==> src/rtl/uart_pkg.sv <==
// Shared UART definitions: frame defaults and receiver/transmitter state encoding.
package uart_pkg;

   localparam int unsigned UART_DATA_BITS  = 8;
   localparam int unsigned UART_OVERSAMPLE = 16;

   typedef enum logic [2:0] {
      ST_IDLE  = 3'd0,
      ST_START = 3'd1,
      ST_DATA  = 3'd2,
      ST_STOP  = 3'd3,
      ST_BREAK = 3'd4
   } uart_state_e;

endpackage

==> src/rtl/uart_rx_if.sv <==
// Serial line in and received-byte status out of the UART receiver.
interface uart_rx_if #(
   parameter int unsigned DATA_BITS = uart_pkg::UART_DATA_BITS
) ();

   logic                 rx;
   logic [DATA_BITS-1:0] Rx_Data;
   logic                 Rx_Valid;
   logic                 Rx_FrameErr;
   logic                 Rx_Busy;

   // master drives the line and consumes bytes; slave is the receiver
   modport master (output rx, input Rx_Data, Rx_Valid, Rx_FrameErr, Rx_Busy);
   modport slave  (input rx, output Rx_Data, Rx_Valid, Rx_FrameErr, Rx_Busy);

endinterface

==> src/rtl/uart_sync2.sv <==
// Two-flop synchronizer for a single asynchronous bit, with selectable reset value.
module uart_sync2 #(
   parameter logic RST_VAL = 1'b1
) (
   input  logic clk,
   input  logic rst_n,
   input  logic d_i,
   output logic q_o
);

   logic meta_q;
   logic sync_q;

   always_ff @(posedge clk or negedge rst_n) begin
      if (!rst_n) begin
         meta_q <= RST_VAL;
         sync_q <= RST_VAL;
      end else begin
         meta_q <= d_i;
         sync_q <= meta_q;
      end
   end

   assign q_o = sync_q;

endmodule

==> src/rtl/uart_rx.sv <==
// Oversampling UART receiver: start-bit qualification, mid-bit sampling, stop check.
module uart_rx
   import uart_pkg::*;
#(
   parameter int unsigned DATA_BITS  = UART_DATA_BITS,
   parameter int unsigned OVERSAMPLE = UART_OVERSAMPLE
) (
   input  logic       clk,
   input  logic       reset_n,
   input  logic       Rx_Clk,
   uart_rx_if.slave   rx_if
);

   localparam int unsigned CNT_W = $clog2(OVERSAMPLE);
   localparam int unsigned BIT_W = (DATA_BITS > 1) ? $clog2(DATA_BITS) : 1;

   localparam logic [CNT_W-1:0] HALF_LAST = CNT_W'(OVERSAMPLE / 2 - 1);
   localparam logic [CNT_W-1:0] FULL_LAST = CNT_W'(OVERSAMPLE - 1);
   localparam logic [BIT_W-1:0] LAST_BIT  = BIT_W'(DATA_BITS - 1);

   logic                 rx_s;
   logic                 rx_clk_q;
   logic                 tick_c;
   uart_state_e          state_q;
   logic [CNT_W-1:0]     cnt_q;
   logic [BIT_W-1:0]     bit_q;
   logic [DATA_BITS-1:0] shift_q;
   logic [DATA_BITS-1:0] data_q;
   logic                 valid_q;
   logic                 ferr_q;
   logic                 busy_q;

   uart_sync2 #(.RST_VAL(1'b1)) u_rx_sync (
      .clk   (clk),
      .rst_n (reset_n),
      .d_i   (rx_if.rx),
      .q_o   (rx_s)
   );

   // Rx_Clk is only sampled as data; its rising edge becomes a one-clk tick
   always_ff @(posedge clk or negedge reset_n) begin
      if (!reset_n) rx_clk_q <= 1'b0;
      else          rx_clk_q <= Rx_Clk;
   end

   assign tick_c = Rx_Clk & ~rx_clk_q;

   always_ff @(posedge clk or negedge reset_n) begin
      if (!reset_n) begin
         state_q <= ST_IDLE;
         cnt_q   <= '0;
         bit_q   <= '0;
         shift_q <= '0;
         data_q  <= '0;
         valid_q <= 1'b0;
         ferr_q  <= 1'b0;
         busy_q  <= 1'b0;
      end else begin
         valid_q <= 1'b0;
         ferr_q  <= 1'b0;
         if (tick_c) begin
            unique case (state_q)
               ST_IDLE: begin
                  if (!rx_s) begin
                     state_q <= ST_START;
                     cnt_q   <= '0;
                     busy_q  <= 1'b1;
                  end
               end
               // re-check the line half a bit in; a high here was a glitch
               ST_START: begin
                  if (cnt_q == HALF_LAST) begin
                     cnt_q <= '0;
                     if (!rx_s) begin
                        state_q <= ST_DATA;
                        bit_q   <= '0;
                     end else begin
                        state_q <= ST_IDLE;
                        busy_q  <= 1'b0;
                     end
                  end else begin
                     cnt_q <= cnt_q + CNT_W'(1);
                  end
               end
               ST_DATA: begin
                  if (cnt_q == FULL_LAST) begin
                     cnt_q   <= '0;
                     shift_q <= {rx_s, shift_q[DATA_BITS-1:1]};
                     if (bit_q == LAST_BIT) state_q <= ST_STOP;
                     else                   bit_q   <= bit_q + BIT_W'(1);
                  end else begin
                     cnt_q <= cnt_q + CNT_W'(1);
                  end
               end
               ST_STOP: begin
                  if (cnt_q == FULL_LAST) begin
                     cnt_q <= '0;
                     if (rx_s) begin
                        data_q  <= shift_q;
                        valid_q <= 1'b1;
                        state_q <= ST_IDLE;
                        busy_q  <= 1'b0;
                     end else begin
                        ferr_q  <= 1'b1;
                        state_q <= ST_BREAK;
                     end
                  end else begin
                     cnt_q <= cnt_q + CNT_W'(1);
                  end
               end
               ST_BREAK: begin
                  if (rx_s) begin
                     state_q <= ST_IDLE;
                     busy_q  <= 1'b0;
                  end
               end
               default: begin
                  state_q <= ST_IDLE;
                  busy_q  <= 1'b0;
               end
            endcase
         end
      end
   end

   assign rx_if.Rx_Data     = data_q;
   assign rx_if.Rx_Valid    = valid_q;
   assign rx_if.Rx_FrameErr = ferr_q;
   assign rx_if.Rx_Busy     = busy_q;

   a_pulse_excl: assert property (@(posedge clk) disable iff (!reset_n) !(valid_q && ferr_q));

endmodule

==> src/flat_wrapper.sv <==
// flat-port wrapper written by rule: the top's interface ports become plain ports
module uart_rx_flat import uart_pkg::*;
#(
   parameter int unsigned DATA_BITS  = UART_DATA_BITS,
   parameter int unsigned OVERSAMPLE = UART_OVERSAMPLE
)
  (clk, reset_n, Rx_Clk, rx_if_rx, rx_if_Rx_Data, rx_if_Rx_Valid, rx_if_Rx_FrameErr, rx_if_Rx_Busy);
  uart_rx_if #(.DATA_BITS(DATA_BITS)) rx_if_i ();
  input  logic clk;
  input  logic reset_n;
  input  logic Rx_Clk;
  input wire logic [$bits(rx_if_i.rx)-1:0] rx_if_rx;
  output wire logic [$bits(rx_if_i.Rx_Data)-1:0] rx_if_Rx_Data;
  output wire logic [$bits(rx_if_i.Rx_Valid)-1:0] rx_if_Rx_Valid;
  output wire logic [$bits(rx_if_i.Rx_FrameErr)-1:0] rx_if_Rx_FrameErr;
  output wire logic [$bits(rx_if_i.Rx_Busy)-1:0] rx_if_Rx_Busy;
  assign rx_if_i.rx = rx_if_rx;
  assign rx_if_Rx_Data = rx_if_i.Rx_Data;
  assign rx_if_Rx_Valid = rx_if_i.Rx_Valid;
  assign rx_if_Rx_FrameErr = rx_if_i.Rx_FrameErr;
  assign rx_if_Rx_Busy = rx_if_i.Rx_Busy;
  uart_rx #(.DATA_BITS(DATA_BITS), .OVERSAMPLE(OVERSAMPLE)) u_core (.clk(clk), .reset_n(reset_n), .Rx_Clk(Rx_Clk), .rx_if(rx_if_i));
endmodule
==> config.mk <==
export PLATFORM = ihp-sg13g2
export DESIGN_NAME = uart_rx_flat
export DESIGN_NICKNAME = d
export VERILOG_FILES = /design/src/rtl/uart_pkg.sv /design/src/rtl/uart_rx_if.sv /design/src/rtl/uart_sync2.sv /design/src/rtl/uart_rx.sv /design/src/flat_wrapper.sv
export SDC_FILE = /design/constraint.sdc
export NUM_CORES = 1
export LEC_CHECK = 0
export BUFFER_PORTS_ARGS = -buffer_cell sg13g2_buf_2
export CAP_MARGIN = 20
export CORE_ASPECT_RATIO = 0.7
export CORE_MARGIN = 20
export CORE_UTILIZATION = 36
export DETAILED_ROUTE_END_ITERATION = 8
export GPL_ROUTABILITY_DRIVEN = 1
export PLACE_DENSITY = 0.54
export REMOVE_ABC_BUFFERS = 1
export SYNTH_ARGS = -nofsm -noshare
export SYNTH_HDL_FRONTEND = slang
export SYNTH_SLANG_ARGS = --single-unit
export TNS_END_PERCENT = 20
==> constraint.sdc <==
create_clock -name clk -period 3.5 [get_ports clk]
set_input_delay 0.175 -clock clk [delete_from_list [all_inputs] [get_ports clk]]
set_output_delay 0.175 -clock clk [all_outputs]
set_load 0.005 [all_outputs]
==> summary.txt, run 1 <==
Outcome - complete, no violations
Iteration-0 DRC Markers - 72
First-pass GRT wire length - 6930 um
Startpoint Class - register
Post-CTS setup buffers - 0
Die footprint - 0.0161 mm^2
Maximum clock path buffer count - 2
Commonest cells post-synth - dfrbpq_1 (32), mux2_1 (17), o21ai_1 (14)
Post-route cell area - 0.00298 mm^2
Final clock skew - 6.41 ps
CP required - 3600 ps
Mux cell area share after synthesis - 11.4%
Worst skew pair latency - 220 ps
Leak pwr - 0.267 uW
Worst Reg-to-Reg Cells - 4
Post-synthesis sequential area ratio - 58.1%
Dpl ws - 1980 ps
Seq cells post-synth - 32
Drt drc - 0
CTS tree - done
Flop pwr share - 62.8%
CTS buffer count - 9
Crit-path max FO - 8
NetSw - 220 uW
Comb pwr share - 18.5%
DR pass1 iterations - 4
H-tree depth - 3
Share of layout cells above drive strength 1 - 17.0%
Clock network fraction of design power - 18.8%
Prevailing post-synth register cell - dfrbpq_1
Final setup viols - 0
Count leader, synth - dfrbpq_1
Cts hold-fix bufs - 0
Synth unique cells - 25
Filler cell count - 421
Via count - 1041
Post-synthesis cell count - 138
Area share of xor/xnor cells in the synthesized design - 1.61%
Worst VDD drop - 1400 uV
RSZ-0062 raised after global routing - no
Max Freq - 660 MHz
Final Core Density - 42.5%
CP Capture Type - register
Cell taking the most area after synthesis - dfrbpq_1
Ys Warns - 1
Hold Violations, Final - 0
Worst Slack Setup Final - 1990 ps
TAP cells - 0
Final period util - 43.3%
Flop-to-flop setup slack - 1990 ps
Hold Path End - u_core.rx_clk_q$_DFF_PN0_
Clock-pin slew on the worst setup and hold paths - 40 ps
Largest cells by area after synthesis - dfrbpq_1 (58%), mux2_1 (11%), o21ai_1 (4.7%)
Worst Setup Path Type - reg2reg
Area share of the largest cell type after synthesis - 58.1%
Row count - 18
Min Tclk post-route - 1510 ps
Cell Pwr Density - 316 mW/mm^2
Initial Util - 38.4%
IO Port Bufs - 14
WL per Instance - 25.2 um
Simple-Gate Fraction of Synth Area - 18.2%
Post-route ant nets - 0
Clk root buf - buf_4
Final setup TNS - 0 ps
Largest net degree at the start of global routing - 9
Worst r2r src - u_core.cnt_q[0]$_DFFE_PN0P_
Hold_sp - Rx_Clk
Critical R2R Capture - u_core.rx_if.Rx_Data[0]$_DFFE_PN0P_
Clock Sinks - 32
N_diodes - 0
Post-DP Area - 0.00285 mm^2
Antenna violations before repair - 0
Placer Congestion - 0.471
Max-fanout violation count - 0
Syn avg cell area - 19.6 um^2
Post-cts sizing count - 0
Post-synthesis instance area - 0.00270 mm^2
Main combinational cell family by area after synthesis - simple AND/OR/NAND/NOR gates
Die W - 143 um
Die height - 112 um
Relative slew margins - 80.3%
Worst hold stages - 1
Max Cap Viol - 0
Area growth syn-to-layout - 10.6%
Net count, final - 171
Post-DP HPWL - 3080 um
Worst slew pin tran - 494 ps
Routed wire length - 4150 um
Worst hold path type - in2reg
Max Slew Vio Count - 0
Arr. time, crit path - 1620 ps
Post-synthesis compound-gate area fraction - 8.14%
Dpl cells - 156
# IOs - 15
Fin cells - 165
GRT Overall Usage - 4.01%
Sw Ratio - 23.3%
Via density - 6.31
Final global-route overflow total - 0
Vias in the first global route - 1124
Placeable core area - 0.00702 mm^2
P_int - 723 uW
[kinds of logic after synthesis]
logic type,count (synthesis)
muxes,17
and+or+nand+nor,52
buffers and inverters,11
xor gates and xnor gates,3
AOI/OAI and AO/OA,23
DFF,32
[critical path: stages, from the launching register on]
cell and delay, ps:
dfrbpq_1 250, nand4_1 240, or2_2 220, nor4_2 420
mux2_1 250
[sequential cells by signal, indices dropped and copies added (netlist names)]
signal	count
u_core.rx_if.Rx_Data	8
u_core.shift_q	8
u_core.cnt_q	4
u_core.bit_q	3
u_core.state_q	3
u_core.rx_clk_q	1
u_core.rx_if.Rx_Busy	1
u_core.rx_if.Rx_FrameErr	1
u_core.rx_if.Rx_Valid	1
u_core.u_rx_sync.meta_q	1
u_core.u_rx_sync.q_o	1
[layout by cell type (no fill, tap or decap), types with 2 or more instances in the layout]
cell	synthesis	layout
dfrbpq_1	32	32
mux2_1	17	17
o21ai_1	14	14
buf_2	0	14
nor2_1	11	11
buf_4	0	9
buf_1	5	9
nand2b_1	8	8
inv_1	6	6
nand2_1	6	6
nand3_1	6	6
a21oi_1	6	6
nand4_1	4	4
xnor2_1	3	3
or2_2	2	2
nand2b_2	2	2
nor4_1	2	2
nor3_1	2	2
or2_1	2	2
nand3b_1	2	2
nor2b_1	2	2
[per-layer routing]
layer   vias to the layer above  share of wire, %  global-route usage, %  routed length (um)
Metal1                      562                 -                      -                   -
Metal2                      465                49                   9.27                2060
Metal3                       14                49                   7.02                2040
Metal4                        0               1.3                      0                  55
Metal5                        -                 0                      0                   0
[through the flow]
stage | hold WS, ps | total power, uW
after floorplan | 184 | 718
after global placement | 184 | 766
after detailed placement | 184 | 769
after CTS | 37.1 | 948
after global routing | 23.6 | 993
final | 48.5 | 943
[power groups by stage]
stage | sequential [uW] | combinational [uW] | clock, uW
after floorplan | 600 | 118 | 0
after CTS | 591 | 173 | 184
final | 592 | 174 | 177
after global routing | 597 | 199 | 197
after detailed placement | 597 | 172 | 0
after global placement | 595 | 172 | 0
[cell type report]
cell class                 instances  area (um^2)  area share, %
clock buffer                       9          131           4.38
multi-input combinational         95         1060           35.6
timing repair buffer              23          192           6.44
sequential                        32         1570           52.5
inverter                           6         32.7           1.09
[worst max path at each step]
stage / start / to / slack (ps) / cells after the start
after floorplan: u_core.cnt_q[0]$_DFFE_PN0P_ / u_core.rx_if.Rx_Data[0]$_DFFE_PN0P_ / 2210 / 4
after CTS: u_core.cnt_q[3]$_DFFE_PN0P_ / u_core.rx_if.Rx_Data[0]$_DFFE_PN0P_ / 1960 / 4
final: u_core.cnt_q[0]$_DFFE_PN0P_ / u_core.rx_if.Rx_Data[0]$_DFFE_PN0P_ / 1990 / 4
after detailed placement: u_core.cnt_q[0]$_DFFE_PN0P_ / u_core.rx_if.Rx_Data[0]$_DFFE_PN0P_ / 1980 / 4
after global routing: u_core.cnt_q[0]$_DFFE_PN0P_ / u_core.rx_if.Rx_Data[0]$_DFFE_PN0P_ / 1820 / 4
after global placement: u_core.cnt_q[0]$_DFFE_PN0P_ / u_core.rx_if.Rx_Data[3]$_DFFE_PN0P_ / 2010 / 4
Note: power is estimated with default switching activity, not from simulation.
==> inputs of run 2 (changes only) <==
Settings changed: ABC_AREA from default to 1, PLACE_DENSITY 0.54 to 0.56.
Clock period 3.5 ns to 1.34 ns, I/O delays scaled along.
==> summary.txt, run 2 <==
Outcome - complete, no violations
Max-fanout violation count - 0 (unchanged)
Max Freq - 870 MHz
Via density - 5.68 (-9.9%)
Worst Setup Path Type - in2reg
Max Cap Viol - 0 (unchanged)
Iteration-0 DRC Markers - 46 (-36%)
Final global-route overflow total - 0 (unchanged)
Cell taking the most area after synthesis - dfrbpq_1
Max Slew Vio Count - 0 (unchanged)
H-tree depth - 3 (unchanged)
Vias in the first global route - 1189 (+5.8%)
First-pass GRT wire length - 6790 um (-2.0%)
Seq cells post-synth - 32 (unchanged)
Worst Slack Setup Final - 191 ps (-1790 ps)
Routed wire length - 4130 um (-0.63%)
Post-synthesis sequential area ratio - 58.5% (+0.39 points)
Dpl ws - 152 ps (-1830 ps)
CP bufs+invs - 5 (+5)
Final clock skew - 3.93 ps (-2.48 ps)
Row count - 18 (unchanged)
Crit-path max FO - 5 (-3)
DR pass1 iterations - 4 (unchanged)
WL Metal2 - 2120 um (+3.2%)
CTS buffer count - 9 (unchanged)
Placeable core area - 0.00699 mm^2 (-0.47%)
Antenna violations before repair - 0 (unchanged)
Min Tclk post-route - 1150 ps
Post-route ant nets - 0 (unchanged)
Count leader, synth - nand2_1
Final setup TNS - 0 ps (unchanged)
Clk root buf - buf_4
Routed Metal3 length - 2000 um (-2.3%)
RSZ-0062 raised after global routing - no
# IOs - 15 (unchanged)
Post-synthesis cell count - 167 (+21%)
Most common cell after layout, fill and taps aside - nand2_1
Commonest cells post-synth - nand2_1 (46), dfrbpq_1 (32), inv_1 (24)
Worst slew pin tran - 238 ps (-257 ps)
Area growth syn-to-layout - 11.0%
N_diodes - 0 (unchanged)
Worst skew pair latency - 220 ps (about the same)
Crit path largest cell delay - 340 ps (-80 ps)
Worst path cell trace - dlygate4sd3_1 > buf_2 > nor2b_1 > inv_1 > nor2_2 > nand3_1 > buf_4 > buf_1 > o21ai_1
Worst VDD drop - 5230 uV (+270%)
Post-DP Area - 0.00279 mm^2 (-2.2%)
Die W - 143 um (-0.24%)
Slowest CP cell - dlygate4sd3_1
Maximum clock path buffer count - 2 (unchanged)
Syn avg cell area - 16.0 um^2 (-18%)
Die footprint - 0.0161 mm^2 (-0.46%)
Area share of the largest cell type after synthesis - 58.5% (+0.39 points)
Post-route cell area - 0.00298 mm^2 (-0.30%)
Ys Warns - 1 (unchanged)
Metal4 wire length - 11 um (-80%)
Final setup viols - 0 (unchanged)
Drt drc - 0 (unchanged)
Clock Sinks - 32 (unchanged)
Net count, final - 205 (+20%)
Startpoint Class - input port
Post-DP HPWL - 3170 um (+2.8%)
Synth unique cells - 19 (-24%)
Share of layout cells above drive strength 1 - 16.1% (-0.89 points)
CP Capture Type - register
IO Port Bufs - 14 (unchanged)
Prevailing post-synth register cell - dfrbpq_1
Filler cell count - 431 (+2.4%)
WHS - 81.9 ps (+33.4 ps)
Post-synthesis instance area - 0.00268 mm^2 (-0.67%)
Top delay family on crit path - buffers and inverters
Via count - 1131 (+8.6%)
Cell Pwr Density - 789 mW/mm^2 (+150%)
Final period util - 85.7%
Worst hold path type - in2async
Largest cells by area after synthesis - dfrbpq_1 (58%), nand2_1 (12%), o21ai_1 (7.1%)
Initial Util - 38.3% (-0.080 points)
Commonest cells after routing, fill and taps aside - nand2_1 (46), dfrbpq_1 (32), inv_1 (24)
Die height - 112 um (-0.22%)
CP required - 1430 ps (-2170 ps)
Clock-pin slew on the worst setup and hold paths - 40 ps (about the same)
Relative slew margins - 90.5% (+10 points)
Placer Congestion - 0.463 (-1.7%)
GRT Overall Usage - 3.93% (-0.081 points)
Arr. time, crit path - 1240 ps (-380 ps)
TAP cells - 0 (unchanged)
Largest net degree at the start of global routing - 9 (unchanged)
WL per Instance - 20.7 um (-18%)
CTS tree - done
Hold Violations, Final - 0 (unchanged)
Leak pwr - 0.263 uW (-1.4%)
## run 2: cell count changes in the layout (fill, tap and decap cells not counted), moves of 4 or more
cell and change:
inv_1 +18, mux2_1 -17, nand2_1 +40, nand2_2 +4, nand2b_1 -6, nand3_1 +5, o21ai_1 +7
## run 2: kinds of logic after synthesis
family	Yosys count	share of synthesized area [%]
DFF	32	58.5
AOI/OAI and AO/OA	25	8.53
and+or+nand+nor	83	25.3
buffers and inverters	27	7.65
## run 2: metrics by stage
step / cells / total power, uW / util (%)
floorplan: 164 / 1780 / -
global placement: 186 / 1880 / 39.9
detailed placement: 186 / 1890 / 39.9
CTS: 197 / 2360 / 42.3
global route: 199 / 2450 / 42.6
finish: 199 / 2350 / 42.6
## run 2: final timing paths
path,from,to,slack (ps),cells past startpoint
min reg2reg,u_core.u_rx_sync.meta_q$_DFF_PN1_,u_core.u_rx_sync.q_o$_DFF_PN1_,200,0
min in group clk,u_core.u_rx_sync.meta_q$_DFF_PN1_,u_core.u_rx_sync.q_o$_DFF_PN1_,200,0
max in group asynchronous,reset_n,u_core.cnt_q[1]$_DFFE_PN0P_,950,2
min,reset_n,u_core.u_rx_sync.meta_q$_DFF_PN1_,80,1
max reg2reg,u_core.cnt_q[0]$_DFFE_PN0P_,u_core.rx_if.Rx_Data[0]$_DFFE_PN0P_,210,8
max,Rx_Clk,u_core.rx_if.Rx_Data[0]$_DFFE_PN0P_,190,9
## run 2: final cells by class
class	instances	area (um^2)	share of cell area (%)
multi-input combinational	108	907	30.5
inverter	24	131	4.39
sequential	32	1570	52.7
timing repair buffer	26	240	8.05
clock buffer	9	131	4.39
## run 2: power breakdown
group,total (uW),switching (uW),internal (uW)
Clock,462,217,245
Sequential,1510,68.7,1440
Combinational,373,248,125
## run 2: what timing repair did
| item | CTS | global route |
|---|---|---|
| gates resized for setup | 0 | 0 |
| setup buffers | 0 | 2 |
| hold buffers | 2 | 0 |
| hold endpoints to repair | 2 | 0 |
| endpoints found under the setup margin | 0 | 1 |
## run 2: layer usage
layer | part of all wire, % | GRT usage [%]
Metal2 | 51 | 8.78
Metal3 | 48 | 7.11
Metal4 | 0.27 | 0
Metal5 | 0 | 0
==> inputs of run 3 (changes only) <==
Settings changed: ABC_AREA 1 to default.
==> summary.txt, run 3 (synthesized netlist as in run 1, its figures left out) <==
Outcome - complete, no violations
Metal4 wire length - 7 um (-36%)
Total chip power - 2480 uW (+5.5%)
GRT Overall Usage - 3.96% (+0.024 points)
Commonest cells after routing, fill and taps aside - dfrbpq_1 (32), mux2_1 (17), buf_2 (16)
Final setup TNS - 0 ps (unchanged)
TAP cells - 0 (unchanged)
CP Capture Type - register
Post-DP HPWL - 3330 um (+5.3%)
DR pass1 iterations - 3 (-1)
Die footprint - 0.0161 mm^2 (+0.46%)
Max Cap Viol - 0 (unchanged)
WL per Instance - 24.7 um (+19%)
Clock Sinks - 32 (unchanged)
First-pass GRT wire length - 6920 um (+1.9%)
Area growth syn-to-layout - 14.1%
Startpoint Class - register
# IOs - 15 (unchanged)
Vias in the first global route - 1162 (-2.3%)
Placeable core area - 0.00702 mm^2 (+0.47%)
Top layer in use - Metal4
CP bufs+invs - 1 (-4)
Clock network fraction of design power - 18.5% (-1.2 points)
Cell Pwr Density - 805 mW/mm^2 (+2.0%)
Routed wire length - 4300 um (+4.1%)
Flop pwr share - 62.8% (-1.6 points)
IO Port Bufs - 14 (unchanged)
Initial Util - 38.4% (+0.080 points)
Worst VDD drop - 6340 uV (+21%)
Share of layout cells above drive strength 1 - 17.8% (+1.7 points)
Post-route ant nets - 0 (unchanged)
Row count - 18 (unchanged)
Worst path cell trace - nand4_1 > or2_2 > nor4_2 > buf_2 > mux2_1
Clock-pin slew on the worst setup and hold paths - 40 ps (about the same)
Final period util - 90.2% (+4.5 points)
Via count - 1089 (-3.7%)
Drt drc - 0 (unchanged)
Final global-route overflow total - 0 (unchanged)
Arr. time, crit path - 1300 ps (+60 ps)
P_int - 1900 uW (+4.8%)
N_diodes - 0 (unchanged)
Placer Congestion - 0.474 (+2.2%)
Antenna violations before repair - 0 (unchanged)
Slowest CP cell - dfrbpq_1
Maximum clock path buffer count - 2 (unchanged)
Max Slew Vio Count - 0 (unchanged)
CP required - 1440 ps (about the same)
CTS tree - done
Worst hold path type - in2async
WL Metal2 - 2180 um (+2.9%)
Worst slew pin tran - 250 ps (+12.8 ps)
Sw Ratio - 23.3% (+0.52 points)
Routed Metal3 length - 2110 um (+5.7%)
Worst Setup Path Type - reg2reg
Max-fanout violation count - 0 (unchanged)
Final setup viols - 0 (unchanged)
Die W - 143 um (+0.24%)
Crit-path max FO - 8 (+3)
Crit path largest cell delay - 250 ps (-90 ps)
Iteration-0 DRC Markers - 42 (-8.7%)
NetSw - 576 uW (+8.0%)
Leak pwr - 0.258 uW (-1.9%)
RSZ-0062 raised after global routing - no
Filler cell count - 427 (-0.93%)
Post-cts sizing count - 0 (unchanged)
Comb pwr share - 18.7% (+2.8 points)
Max Freq - 827 MHz (-5.0%)
Worst skew pair latency - 220 ps (about the same)
Clk root buf - buf_4
Min Tclk post-route - 1210 ps (+60.0 ps)
Die height - 112 um (+0.22%)
CTS buffer count - 9 (unchanged)
Final clock skew - 9.16 ps (+5.23 ps)
Most common cell after layout, fill and taps aside - dfrbpq_1
Top delay family on crit path - simple AND/OR/NAND/NOR gates
Relative slew margins - 90.0% (-0.51 points)
Net count, final - 180 (-12%)
Hold Violations, Final - 0 (unchanged)
Largest net degree at the start of global routing - 9 (unchanged)
WHS - 89.0 ps (+7.14 ps)
H-tree depth - 3 (unchanged)
Via density - 6.26 (+10%)
-- run 3: area by class of cell --
| type | count | area [um^2] | share of cell area [%] |
|---|---|---|---|
| Sequential cell | 32 | 1570 | 50.9 |
| Multi-Input combinational cell | 95 | 1060 | 34.5 |
| Timing Repair Buffer | 32 | 287 | 9.31 |
| Clock buffer | 9 | 131 | 4.24 |
| Inverter | 6 | 32.7 | 1.06 |
-- run 3: power by group through the flow --
stage          Sequential (uW)  Combinational [uW]  Clock (uW)
2_1_floorplan             1570                 308           0
3_3_place_gp              1560                 442           0
3_5_place_dp              1570                 456           0
4_1_cts                   1550                 461         470
5_1_grt                   1570                 521         503
6_report                  1560                 463         458
-- run 3: timing repair --
item | 4_1_cts | 5_1_grt
hold buffers | 2 | 0
setup buffers | 0 | 0
endpoints found under the hold margin | 2 | 0
-- run 3: per-layer routing --
metal   track usage [%]  vias to the layer above
Metal2             9.21                      502
Metal5                0                        -
Metal3             6.86                        2
Metal4                0                        0
Metal1                -                      585
-- run 3: final timing paths --
check | slack (ps) | startpoint | to | cells after the start
max in group asynchronous | 870 | reset_n | u_core.rx_if.Rx_Data[1]$_DFFE_PN0P_ | 3
min in group clk | 210 | u_core.u_rx_sync.meta_q$_DFF_PN1_ | u_core.u_rx_sync.q_o$_DFF_PN1_ | 0
hold / removal | 90 | reset_n | u_core.u_rx_sync.meta_q$_DFF_PN1_ | 1
hold reg to reg | 210 | u_core.u_rx_sync.meta_q$_DFF_PN1_ | u_core.u_rx_sync.q_o$_DFF_PN1_ | 0
setup / recovery | 130 | u_core.cnt_q[3]$_DFFE_PN0P_ | u_core.rx_if.Rx_Data[3]$_DFFE_PN0P_ | 5
setup reg to reg | 130 | u_core.cnt_q[3]$_DFFE_PN0P_ | u_core.rx_if.Rx_Data[3]$_DFFE_PN0P_ | 5
-- run 3: per-stage QoR --
step / std cells / instance area (um^2) / setup slack [ps] / util, %
2_1_floorplan: 133 / 2660 / 47.7 / -
3_3_place_gp: 163 / 2920 / 197 / 41.5
3_5_place_dp: 163 / 2920 / 139 / 41.5
4_1_cts: 174 / 3080 / 125 / 43.9
5_1_grt: 174 / 3080 / 66.2 / 43.9
6_report: 174 / 3080 / 131 / 43.9
-- run 3: worst register-to-register path: cells and delay by family (launching register included) --
family / cells / stage delay (ps)
multiplexers: 1 / 190
flip-flops: 1 / 250
buffers and inverters: 1 / 180
AND/OR/NAND/NOR: 3 / 470
